==> src/rtl/wb_spi_dac.sv <==
// rtl/wb_spi_dac.sv - Wishbone-controlled SPI master framing 24-bit words for the reference-tuning DAC
module wb_spi_dac #(
    parameter int          WB_ADDR_WIDTH   = 10,
    parameter int          CLK_DIV_DEFAULT = 10,
    parameter int          GAP_HALVES      = 6,
    parameter logic [17:0] RESET_WORD      = 18'h07F22
) (
    input  logic                     i_clk,
    input  logic                     i_rst,
    input  logic                     i_wb_cyc,
    input  logic                     i_wb_stb,
    output logic                     o_wb_stall,
    output logic                     o_wb_ack,
    input  logic                     i_wb_we,
    input  logic [WB_ADDR_WIDTH-1:0] i_wb_addr,
    input  logic [31:0]              i_wb_data,
    input  logic [3:0]               i_wb_sel,
    output logic [31:0]              o_wb_data,
    output logic                     o_spi_sclk,
    output logic                     o_spi_mosi,
    output logic                     o_spi_sync_n,
    output logic                     o_busy
);

    typedef enum logic [1:0] {S_IDLE, S_SHIFT, S_GAP} state_t;

    state_t      r_state;
    logic [17:0] r_data;
    logic        r_pending;
    logic        r_repeat;
    logic [7:0]  r_div;
    logic [15:0] r_frames;
    logic [23:0] r_shift;
    logic [7:0]  r_h;
    logic [7:0]  r_cnt;
    logic [5:0]  r_halves;

    logic        w_acc;
    logic        w_wr;
    logic [1:0]  w_addr;
    logic        w_tick;
    logic [23:0] w_frame;
    logic        w_unused;

    assign o_wb_stall = 1'b0;
    assign w_acc      = i_wb_cyc & i_wb_stb;
    assign w_wr       = w_acc & i_wb_we;
    assign w_addr     = i_wb_addr[1:0];
    assign w_tick     = (r_cnt == r_h);
    assign w_frame    = {6'b0, r_data};
    assign w_unused   = ^{i_wb_sel, i_wb_addr, i_wb_data};

    always_ff @(posedge i_clk) begin
        if (i_rst) begin
            r_state      <= S_IDLE;
            r_data       <= RESET_WORD;
            r_pending    <= 1'b1;
            r_repeat     <= 1'b0;
            r_div        <= 8'(CLK_DIV_DEFAULT);
            r_frames     <= 16'd0;
            r_shift      <= 24'd0;
            r_h          <= 8'd0;
            r_cnt        <= 8'd0;
            r_halves     <= 6'd0;
            o_wb_ack     <= 1'b0;
            o_wb_data    <= 32'd0;
            o_spi_sclk   <= 1'b1;
            o_spi_mosi   <= 1'b0;
            o_spi_sync_n <= 1'b1;
            o_busy       <= 1'b0;
        end else begin
            o_wb_ack <= w_acc;
            if (w_acc) begin
                case (w_addr)
                    2'd0:    o_wb_data <= {14'd0, r_data};
                    2'd1:    o_wb_data <= {22'd0, r_pending, o_busy, 7'd0, r_repeat};
                    2'd2:    o_wb_data <= {24'd0, r_div};
                    default: o_wb_data <= {16'd0, r_frames};
                endcase
            end

            case (r_state)
                S_IDLE: begin
                    if (r_pending || r_repeat) begin
                        r_shift      <= w_frame;
                        r_h          <= r_div;
                        r_cnt        <= 8'd0;
                        r_halves     <= 6'd0;
                        r_pending    <= 1'b0;
                        o_spi_sync_n <= 1'b0;
                        o_spi_mosi   <= w_frame[23];
                        o_spi_sclk   <= 1'b1;
                        o_busy       <= 1'b1;
                        r_state      <= S_SHIFT;
                    end
                end
                S_SHIFT: begin
                    if (w_tick) begin
                        r_cnt <= 8'd0;
                        // Half 47 is the closing half after falling edge 24: end the frame.
                        if (r_halves == 6'd47) begin
                            r_halves     <= 6'd0;
                            o_spi_sclk   <= 1'b1;
                            o_spi_sync_n <= 1'b1;
                            o_spi_mosi   <= 1'b0;
                            r_frames     <= r_frames + 16'd1;
                            r_state      <= S_GAP;
                        end else begin
                            r_halves   <= r_halves + 6'd1;
                            o_spi_sclk <= ~o_spi_sclk;
                            if (r_halves[0]) begin
                                r_shift    <= {r_shift[22:0], 1'b0};
                                o_spi_mosi <= r_shift[22];
                            end
                        end
                    end else begin
                        r_cnt <= r_cnt + 8'd1;
                    end
                end
                default: begin
                    if (w_tick) begin
                        r_cnt <= 8'd0;
                        if (r_halves == 6'(GAP_HALVES - 1)) begin
                            o_busy  <= 1'b0;
                            r_state <= S_IDLE;
                        end else begin
                            r_halves <= r_halves + 6'd1;
                        end
                    end else begin
                        r_cnt <= r_cnt + 8'd1;
                    end
                end
            endcase

            // Bus writes come last so a DATA write in a start cycle keeps PENDING set.
            if (w_wr) begin
                case (w_addr)
                    2'd0: begin
                        r_data    <= i_wb_data[17:0];
                        r_pending <= 1'b1;
                    end
                    2'd1:    r_repeat <= i_wb_data[0];
                    2'd2:    r_div    <= i_wb_data[7:0];
                    default: ;
                endcase
            end
        end
    end

endmodule
==> config.mk <==
export PLATFORM = ihp-sg13g2
export DESIGN_NAME = wb_spi_dac
export DESIGN_NICKNAME = d
export VERILOG_FILES = /design/src/rtl/wb_spi_dac.sv
export SDC_FILE = /design/constraint.sdc
export NUM_CORES = 1
export LEC_CHECK = 0
export BUFFER_PORTS_ARGS = -buffer_cell sg13g2_buf_2
export CAP_MARGIN = 15
export CORE_ASPECT_RATIO = 0.6
export CORE_MARGIN = 25
export CORE_UTILIZATION = 35
export DETAILED_ROUTE_END_ITERATION = 7
export GPL_ROUTABILITY_DRIVEN = 0
export PLACE_DENSITY = 0.54
export SLEW_MARGIN = 20
export SYNTH_ARGS = -nofsm -noshare
export SYNTH_HDL_FRONTEND = slang
export SYNTH_SLANG_ARGS = --single-unit
==> constraint.sdc <==
create_clock -name i_clk -period 1.9 [get_ports i_clk]
set_clock_uncertainty 0.15 [all_clocks]
set_input_delay 0.095 -clock i_clk [delete_from_list [all_inputs] [get_ports i_clk]]
set_output_delay 0.095 -clock i_clk [all_outputs]
set_load 0.03 [all_outputs]
==> impl_metrics.py, run 1 <==
metrics = {
    "cts": {
        "clock_pin_transition_on_the_worst_setup_and_hold_timing_paths_ns": 0.02,
        "tritoncts_num_sinks": 114,
        "h-tree-depth": 5,
        "cts_tree": "done",
        "ctsHoldBuffers": 23,
        "cts_inserted_buffers": 49,
        "cts_max_path_buffers": 3,
        "postCtsSetupRepairBufs": 0,
        "root_buffer": "sg13g2_buf_8",
        "cts_resized": 0,
        "insertion_delay_ns": 0.36,
    },
    "timing": {
        "max_slew_margin": 0.801,
        "finalCriticalPeriod_ns": 1.80,
        "final_hold_viol_count": 0,
        "totalNegativeSetupSlack_ns": 0,
        "actual_transition_at_the_worst_max_transition_pin_ns": 0.499,
        "finalMaxSlewViolations": 0,
        "timing.final.setup_violations": 0,
        "rsz0062_at_grt": "no",
        "timing.fmax_mhz": 556,
        "period_share": 0.946,
        "finalWorstSetupSlack_ns": 0.102,
        "pins_over_their_fanout_limit": 1,
    },
    "logic_synthesis": {
        "ys_seq_elements": 114,
        "post_synth_inst_count": 676,
        "ys_warn_count": 1,
        "portion_of_the_post_synthesis_area_used_by_sequential_elements": 0.500,
        "post_synth_num_cell_types": 34,
        "most_used_dff_post_synth": "sg13g2_dfrbpq_1",
        "synth.cell_area_um2": 11200,
        "avgSynthCellArea_um2": 16.5,
    },
    "min_path": {
        "type_of_the_worst_min_delay_path": "input pin to flip-flop",
    },
    "global_route": {
        "globalRouteTotalUtil": 0.0647,
        "pin_count_of_the_biggest_net_entering_global_routing": 17,
        "gr-total-overflow": 0,
        "global_route_wire_length_before_repair_um": 39900,
        "via_count_of_the_first_global_routing_pass": 5686,
        "initial_antenna_violation_count": 0,
    },
    "drt": {
        "drt-total-wl_um": 25500,
        "via_count": 5281,
        "routed_length_on_metal4_um": 387,
        "first_pass_iters": 4,
        "routed-wl-metal3_um": 12700,
        "detailedRoute.firstIterationViolations": 338,
        "final_antenna_net_count": 0,
        "routedWlPerCell_um": 27.7,
        "vias_per_cell": 5.73,
        "wl_metal2_um": 12400,
        "remaining_drc_errors": 0,
    },
    "finish": {
        "area_delta_synth_final_pct": 27.2,
        "final_net_count": 960,
        "post_route_cells_drive_above_1_share": 0.139,
        "n_antenna_cell": 0,
    },
    "outcome": {
        "failed_checks": "fanout limit",
        "run_status": "complete, but fails checks",
    },
    "critical_path": {
        "arrival_ns": 1.89,
        "setup.reg_to_reg.worst_slack_ns": 0.10,
        "start_kind": "flip-flop",
        "path_class": "flip-flop to flip-flop",
        "data_required_critical_path_ns": 1.99,
        "type_of_destination_of_the_critical_path": "flip-flop",
        "largest_driver_fanout_on_the_critical_path": 8,
    },
    "power_and_ir_drop": {
        "design_power_total_mw": 7.41,
        "power.density_cell_area_nw_per_um2": 522,
        "peakVddDrop_mv": 5.55,
        "p_leak_nw": 1150,
    },
    "floorplanning": {
        "tap_cells": 0,
        "initial_core_util": 0.357,
        "coreArea_um2": 31300,
        "fp-row-count": 36,
        "fp.dieH_um": 188,
        "die_area_um2": 52800,
        "floorplan.io_pins": 89,
        "die_boundary_width_um": 281,
    },
    "placement": {
        "pre_cts_ws_ns": 0.160,
        "io_buffers": 47,
        "dp_hpwl_um": 19700,
    },
    "flow_run": {
        "maxCapViolCount": 0,
    },
}
## worst paths after layout
path / cells past startpoint / startpoint / to
max: 7 / r_halves[2]$_SDFFE_PP0P_ / r_shift[11]$_SDFFE_PP0P_
min: 4 / i_wb_addr[1] / o_wb_data[8]$_SDFFE_PP0P_
max reg2reg: 7 / r_halves[2]$_SDFFE_PP0P_ / r_shift[11]$_SDFFE_PP0P_
min reg2reg: 2 / o_wb_data[0]$_SDFFE_PP0P_ / o_wb_data[0]$_SDFFE_PP0P_
## routing by layer
layer | GRT usage | vias to the layer above | share of wire
Metal1 | - | 2787 | -
Metal5 | 0 | - | 0
Metal4 | 0 | 0 | 0.015
Metal3 | 0.118 | 67 | 0.50
Metal2 | 0.143 | 2427 | 0.49
## cells in the final DEF (no fill, tap or decap), types with 21 or more instances in the layout
master	instances
sg13g2_a221oi_1	30
sg13g2_and2_1	26
sg13g2_a21oi_1	49
sg13g2_nor3_2	21
sg13g2_dlygate4sd3_1	23
sg13g2_nor2_1	41
sg13g2_nand3_1	27
sg13g2_buf_2	53
sg13g2_tiehi	114
sg13g2_o21ai_1	35
sg13g2_nand2_1	100
sg13g2_dfrbpq_1	114
sg13g2_inv_1	28
sg13g2_buf_8	34
sg13g2_buf_1	55
sg13g2_nor3_1	40
## through the flow
stage          hold WS [ns]  instances  instance area (µm²)   util
2_1_floorplan        0.0508        803                12100      -
3_3_place_gp          0.120        835                12200  0.391
3_5_place_dp          0.132        835                12200  0.391
4_1_cts              0.0526        921                14200  0.454
5_1_grt              0.0819        921                14200  0.454
6_report             0.0696        921                14200  0.454
## cell type report
type | count | area (µm²)
Clock buffer | 49 | 1500
Clock inverter | 14 | 76.2
Fill cell | 1887 | 17100
Inverter | 14 | 76.2
Multi-Input combinational cell | 468 | 4730
Sequential cell | 114 | 5580
Tie cell | 129 | 936
Timing Repair Buffer | 133 | 1290
## sequential cells by signal (all words and copies together) (netlist names)
name and count:
o_busy 1, o_spi_mosi 1, o_spi_sclk 1, o_spi_sync_n 1
o_wb_ack 1, o_wb_data 18, r_cnt 8, r_data 18
r_div 8, r_frames 16, r_h 8, r_halves 6
r_pending 1, r_repeat 1, r_shift 23, r_state 2
## cells in the mapped netlist (all sizes together), types with 6 or more instances
library cell | number | area share
buf | 78 | 0.068
a21oi | 49 | 0.040
a22oi | 8 | 0.0078
o21ai | 35 | 0.028
nor2 | 41 | 0.027
and4 | 8 | 0.010
a221oi | 30 | 0.039
mux2 | 19 | 0.031
and2 | 26 | 0.021
nor2b | 14 | 0.011
nor3 | 61 | 0.063
nand2 | 100 | 0.065
nand4 | 13 | 0.013
dfrbpq | 114 | 0.50
inv | 14 | 0.0068
nor4 | 6 | 0.0078
xnor2 | 10 | 0.013
nand3 | 27 | 0.022
## power breakdown
| group | internal [mW] | switching [mW] |
|---|---|---|
| registers | 3.33 | 0.0360 |
| logic | 0.177 | 0.343 |
| clock network | 2.51 | 1.01 |
| total | 6.02 | 1.39 |
## cells by family after synthesis
| group | count (synthesis) | share of synthesized area |
|---|---|---|
| other | 2 | 0.00130 |
| and+or+nand+nor | 311 | 0.256 |
| buffers and inverters | 92 | 0.0746 |
| AOI/OAI and AO/OA | 126 | 0.120 |
| DFF | 114 | 0.500 |
| xor gates and xnor gates | 11 | 0.0143 |
| muxes | 20 | 0.0343 |
## critical path, cell delays in order (launching register included)
cell             delay (ns)
sg13g2_dfrbpq_1        0.25
sg13g2_nand4_1         0.34
sg13g2_o21ai_1         0.34
sg13g2_nor4_2          0.10
sg13g2_buf_8           0.11
sg13g2_buf_1           0.15
sg13g2_nor3_1          0.16
sg13g2_nor3_2          0.07
No activity file was read; power rests on OpenSTA's default activity.
==> run 2: changes to the inputs <==
--- a/config.mk
+++ b/config.mk
@@ -8,7 +8,7 @@
 export BUFFER_PORTS_ARGS = -buffer_cell sg13g2_buf_2
 export CAP_MARGIN = 15
 export CORE_ASPECT_RATIO = 0.6
-export CORE_MARGIN = 25
+export CORE_MARGIN = 20
 export CORE_UTILIZATION = 35
 export DETAILED_ROUTE_END_ITERATION = 7
 export GPL_ROUTABILITY_DRIVEN = 0
==> impl_metrics.py, run 2 (synthesis gave the netlist of run 1 again) <==
metrics = {
    "drt": {
        "remaining_drc_errors": 0,
        "first_pass_iters": 4,
        "via_count": 5307,
        "drt-total-wl_um": 24700,
        "vias_per_cell": 5.74,
        "routedWlPerCell_um": 26.7,
        "final_antenna_net_count": 0,
        "detailedRoute.firstIterationViolations": 238,
    },
    "global_route": {
        "grtUsagemetal4": 0,
        "globalRouteTotalUtil": 0.0696,
        "initial_antenna_violation_count": 0,
        "via_count_of_the_first_global_routing_pass": 5691,
        "busiest_layer_in_global_routing": "Metal2",
        "global_route_wire_length_before_repair_um": 38600,
        "gr-total-overflow": 0,
        "metal2_track_demand_over_resource": 0.157,
        "pin_count_of_the_biggest_net_entering_global_routing": 17,
        "grtUsagemetal3": 0.125,
    },
    "finish": {
        "largest_registers": "r_shift: 23 flops, o_wb_data: 18 flops, r_data: 18 flops",
        "layoutNonFillerInstCount": 924,
        "fillers": 1849,
        "multi_input_combinational_cell_area_um2": 4730,
        "final_net_count": 963,
        "fin_area_um2": 14200,
        "area_delta_synth_final_pct": 27.4,
        "most-common-layout-cells": "sg13g2_dfrbpq_1 (114), sg13g2_tiehi (114), sg13g2_nand2_1 (100)",
        "n_antenna_cell": 0,
        "ff_latch_area_um2": 5580,
        "largest_reg_flops": 23,
        "register_containing_the_most_flip_flops_in_the_final_layout": "r_shift",
        "post_route_cells_drive_above_1_share": 0.139,
    },
    "power_and_ir_drop": {
        "cellInternalPower_mw": 6.02,
        "clock_power_share": 0.475,
        "power.share.switching": 0.186,
        "power.share.sequential": 0.455,
        "p_leak_nw": 1090,
        "design_power_total_mw": 7.40,
        "power.share.combinational": 0.070,
        "power.density_cell_area_nw_per_um2": 520,
        "net-switching-power_mw": 1.38,
        "peakVddDrop_mv": 4.76,
    },
    "cts": {
        "root_buffer": "sg13g2_buf_8",
        "clock_pin_transition_on_the_worst_setup_and_hold_timing_paths_ns": 0.02,
        "h-tree-depth": 5,
        "insertion_delay_ns": 0.37,
        "postCtsSetupRepairBufs": 0,
        "cts_inserted_buffers": 49,
        "cts_tree": "done",
        "cts_max_path_buffers": 3,
        "tritoncts_num_sinks": 114,
    },
    "timing": {
        "pins_over_their_fanout_limit": 1,
        "final_hold_viol_count": 0,
        "finalWorstSetupSlack_ns": 0.148,
        "timing.fmax_mhz": 571,
        "actual_transition_at_the_worst_max_transition_pin_ns": 0.503,
        "totalNegativeSetupSlack_ns": 0,
        "finalMaxSlewViolations": 0,
        "max_slew_margin": 0.799,
        "timing.final.setup_violations": 0,
        "finalCriticalPeriod_ns": 1.75,
        "rsz0062_at_grt": "no",
        "period_share": 0.922,
    },
    "floorplanning": {
        "die_boundary_width_um": 271,
        "fp.dieH_um": 178,
        "tap_cells": 0,
        "die_area_um2": 48300,
        "coreArea_um2": 30500,
        "initial_core_util": 0.366,
        "fp-row-count": 35,
        "floorplan.io_pins": 89,
    },
    "critical_path": {
        "start_kind": "flip-flop",
        "data_required_critical_path_ns": 1.99,
        "type_of_destination_of_the_critical_path": "flip-flop",
        "worst_path_cell_trace": "xnor2_1, nand4_1, o21ai_1, buf_1, o21ai_1, mux2_1",
        "path_class": "flip-flop to flip-flop",
        "critPathMaxStageDelay_ns": 0.32,
        "largest_driver_fanout_on_the_critical_path": 8,
        "critPathSlowestCell": "sg13g2_nand4_1",
        "arrival_ns": 1.85,
        "crit_top_cell": "sg13g2_o21ai_1",
    },
    "placement": {
        "pre_cts_ws_ns": 0.204,
        "io_buffers": 47,
        "dp_hpwl_um": 19300,
        "dpl.cell_count": 838,
        "placement.cell_area_um2": 12300,
    },
    "outcome": {
        "failed_checks": "fanout limit",
        "run_status": "complete, but fails checks",
    },
    "min_path": {
        "type_of_the_worst_min_delay_path": "input pin to flip-flop",
    },
    "flow_run": {
        "maxCapViolCount": 0,
    },
}
## run 2: routing by layer
| metal | part of all wire | wire length (µm) | vias to the layer above |
|---|---|---|---|
| Metal5 | 0 | 0 | - |
| Metal2 | 0.49 | 12000 | 2431 |
| Metal3 | 0.50 | 12300 | 80 |
| Metal1 | - | - | 2796 |
| Metal4 | 0.016 | 385 | 0 |
## run 2: worst paths after layout
| path | start | endpoint | slack [ns] | cells after the start |
|---|---|---|---|---|
| worst min register to register | o_wb_data[0]$_SDFFE_PP0P_ | o_wb_data[0]$_SDFFE_PP0P_ | 0.15 | 2 |
| worst max register to register | r_cnt[4]$_SDFFE_PP0P_ | r_cnt[5]$_SDFFE_PP0P_ | 0.15 | 6 |
| worst min-delay path | i_wb_cyc | r_pending$_SDFF_PP1_ | 0.05 | 4 |
| worst max-delay path | r_cnt[4]$_SDFFE_PP0P_ | r_cnt[5]$_SDFFE_PP0P_ | 0.15 | 6 |
## run 2: timing repair
item                                   in CTS  in global routing
resized for setup                           0                  0
endpoints found under the hold margin      47                  0
hold buffers                               23                  0
## run 2: metrics by stage
stage	utilization	hold slack (ns)
5_1_grt	0.467	0.0548
6_report	0.467	0.0510
3_5_place_dp	0.402	0.127
3_3_place_gp	0.402	0.122
2_1_floorplan	-	0.0508
4_1_cts	0.467	0.0293
## run 2: worst max-delay path, delay by kind of cell (launching register included)
| family | cells | cell delay [ns] |
|---|---|---|
| flops | 1 | 0.22 |
| compound gates | 2 | 0.43 |
| simple gates | 1 | 0.32 |
| xor+xnor | 1 | 0.16 |
| buf+inv | 1 | 0.23 |
| mux | 1 | 0.14 |
## run 2: layout make-up
| class | count | area share |
|---|---|---|
| Clock inverter | 14 | 0.00536 |
| Inverter | 14 | 0.00536 |
| Timing Repair Buffer | 136 | 0.0921 |
| Clock buffer | 49 | 0.106 |
| Tie cell | 129 | 0.0658 |
| Sequential cell | 114 | 0.393 |
| Multi-Input combinational cell | 468 | 0.333 |
## run 2: power by group through the flow
stage	sequential, mW	combinational (mW)	clock, mW
floorplan	3.40	0.338	0
global placement	3.39	0.473	0
detailed placement	3.39	0.478	0
CTS	3.37	0.509	3.55
global route	3.37	0.572	3.69
finish	3.37	0.519	3.51
==> run 3: changes to the inputs <==
--- a/config.mk
+++ b/config.mk
@@ -12,7 +12,7 @@
 export CORE_UTILIZATION = 35
 export DETAILED_ROUTE_END_ITERATION = 7
 export GPL_ROUTABILITY_DRIVEN = 0
-export PLACE_DENSITY = 0.54
+export PLACE_DENSITY_LB_ADDON = 0.25
 export SLEW_MARGIN = 20
 export SYNTH_ARGS = -nofsm -noshare
 export SYNTH_HDL_FRONTEND = slang
==> constraint.sdc (replaced) <==
create_clock -name i_clk -period 1.75 [get_ports i_clk]
set_clock_uncertainty 0.15 [all_clocks]
set_input_delay 0.0875 -clock i_clk [delete_from_list [all_inputs] [get_ports i_clk]]
set_output_delay 0.0875 -clock i_clk [all_outputs]
set_load 0.03 [all_outputs]
==> impl_metrics.py, run 3 (synthesis gave the netlist of run 1 again) <==
metrics = {
    "outcome": {
        "run_status": "complete, but fails checks",
        "failed_checks": "fanout limit",
    },
    "floorplanning": {
        "floorplan.io_pins": 89,
        "fp-row-count": 35,
        "coreArea_um2": 30500,
        "fp.dieH_um": 178,
        "die_area_um2": 48300,
        "tap_cells": 0,
        "initial_core_util": 0.366,
        "die_boundary_width_um": 271,
    },
    "critical_path": {
        "critPathSlowestCell": "sg13g2_and4_1",
        "start_kind": "flip-flop",
        "largest_driver_fanout_on_the_critical_path": 7,
        "type_of_destination_of_the_critical_path": "flip-flop",
        "regToRegStartpoint": "r_cnt[4]$_SDFFE_PP0P_",
        "timing.rr.end": "r_shift[9]$_SDFFE_PP0P_",
        "critPathMaxStageDelay_ns": 0.27,
        "cp.buffers_inverters": 2,
        "reg2regPathDepth": 7,
        "arrival_ns": 1.70,
        "path_class": "flip-flop to flip-flop",
        "data_required_critical_path_ns": 1.84,
        "critPathTopFamily": "simple AND/OR/NAND/NOR gates",
        "setup.reg_to_reg.worst_slack_ns": 0.14,
        "worst_path_cell_trace": "xnor2_1, and4_1, nand4_1, buf_2, buf_1, a221oi_1, nor3_2",
    },
    "cts": {
        "clock_pin_transition_on_the_worst_setup_and_hold_timing_paths_ns": 0.02,
        "cts_max_path_buffers": 3,
        "h-tree-depth": 5,
        "insertion_delay_ns": 0.36,
        "tritoncts_num_sinks": 114,
        "cts_inserted_buffers": 49,
        "cts_tree": "done",
        "postCtsSetupRepairBufs": 0,
        "root_buffer": "sg13g2_buf_8",
    },
    "timing": {
        "max_slew_margin": 0.837,
        "timing.fmax_mhz": 620,
        "final_hold_viol_count": 0,
        "period_share": 0.921,
        "actual_transition_at_the_worst_max_transition_pin_ns": 0.410,
        "finalCriticalPeriod_ns": 1.61,
        "finalMaxSlewViolations": 0,
        "pins_over_their_fanout_limit": 1,
        "totalNegativeSetupSlack_ns": 0,
        "finalWorstSetupSlack_ns": 0.138,
        "timing.final.setup_violations": 0,
        "rsz0062_at_grt": "no",
    },
    "drt": {
        "routed-wl-metal3_um": 12500,
        "vias_per_cell": 5.50,
        "first_pass_iters": 5,
        "via_count": 5173,
        "final_antenna_net_count": 0,
        "routedWlPerCell_um": 26.1,
        "wl_metal2_um": 11800,
        "remaining_drc_errors": 0,
        "drt-total-wl_um": 24500,
        "detailedRoute.firstIterationViolations": 219,
        "routed_length_on_metal4_um": 320,
    },
    "power_and_ir_drop": {
        "design_power_total_mw": 8.04,
        "peakVddDrop_mv": 9.68,
        "power.density_cell_area_nw_per_um2": 559,
        "p_leak_nw": 1090,
    },
    "global_route": {
        "pin_count_of_the_biggest_net_entering_global_routing": 17,
        "gr-total-overflow": 0,
        "globalRouteTotalUtil": 0.0681,
        "initial_antenna_violation_count": 0,
        "global_route_wire_length_before_repair_um": 37900,
        "via_count_of_the_first_global_routing_pass": 5640,
    },
    "finish": {
        "post_route_cells_drive_above_1_share": 0.138,
        "largest_reg_flops": 23,
        "fin_area_um2": 14400,
        "final_net_count": 979,
        "n_antenna_cell": 0,
        "layoutNonFillerInstCount": 940,
        "most-common-layout-cells": "sg13g2_dfrbpq_1 (114), sg13g2_tiehi (114), sg13g2_nand2_1 (100)",
        "largest_registers": "r_shift: 23 flops, o_wb_data: 18 flops, r_data: 18 flops",
        "register_containing_the_most_flip_flops_in_the_final_layout": "r_shift",
        "fillers": 1821,
        "area_delta_synth_final_pct": 28.9,
    },
    "placement": {
        "placement.cell_area_um2": 12400,
        "pre_cts_ws_ns": 0.151,
        "dp_hpwl_um": 18600,
        "dpl.cell_count": 850,
        "io_buffers": 47,
    },
    "min_path": {
        "timing.hold.worst.start": "i_wb_addr[1]",
        "hold_endpoint": "o_wb_data[2]$_SDFFE_PP0P_",
        "hold_path_depth": 5,
        "type_of_the_worst_min_delay_path": "input pin to flip-flop",
    },
    "flow_run": {
        "maxCapViolCount": 0,
    },
}
## run 3: changes by cell type in the layout (fill, tap and decap cells not counted), sizes merged
cell and delta:
buf +12, dlygate4sd3 +4
## run 3: metal layers
metal,share of wire,global-route usage
Metal2,0.48,0.146
Metal3,0.51,0.128
Metal4,0.013,0
Metal5,0.00029,0
## run 3: how the worst max path moves through the flow
stage                             startpoint                         to  slack (ns)  depth (start not counted)
global placement       r_cnt[0]$_SDFFE_PP0P_    r_shift[9]$_SDFFE_PP0P_        0.18                          7
CTS                    r_cnt[0]$_SDFFE_PP0P_   r_shift[17]$_SDFFE_PP0P_        0.14                          7
finish                 r_cnt[4]$_SDFFE_PP0P_    r_shift[9]$_SDFFE_PP0P_        0.14                          7
detailed placement     r_cnt[0]$_SDFFE_PP0P_   r_shift[16]$_SDFFE_PP0P_        0.15                          7
global route           r_cnt[0]$_SDFFE_PP0P_    r_shift[8]$_SDFFE_PP0P_        0.02                          7
floorplan           r_halves[2]$_SDFFE_PP0P_  r_frames[12]$_SDFFE_PP0P_        0.37                          8
## run 3: area by class of cell
type	count	area (µm²)	share of cell area
repair buffers	152	1480	0.103
inverters	14	76.2	0.00530
tie cells	129	936	0.0651
flip-flops and latches	114	5580	0.388
clock inverters	14	76.2	0.00530
clock buffers	49	1500	0.105
multi-input cells	468	4740	0.329
## run 3: tightest hold or removal path, cell delays in order
cell and delay [ns]:
sg13g2_buf_2 0.11, sg13g2_inv_1 0.09, sg13g2_nor3_1 0.10, sg13g2_nand2_1 0.07, sg13g2_o21ai_1 0.05
## run 3: power breakdown
group,total (mW),internal [mW],switching [mW]
clock network,3.82,2.73,1.09
registers,3.66,3.62,0.0400
logic,0.568,0.203,0.365
total,8.04,6.54,1.50
## run 3: stage by stage
stage,util,hold WS [ns]
floorplan,-,0.0433
global placement,0.406,0.110
detailed placement,0.406,0.114
CTS,0.472,0.00197
global route,0.472,0.0256
finish,0.472,0.0230
## run 3: timing repair
item | CTS | global route
gates resized for setup | 0 | 1
hold buffers | 27 | 0
endpoints found under the setup margin | 0 | 2
endpoints found under the hold margin | 44 | 0
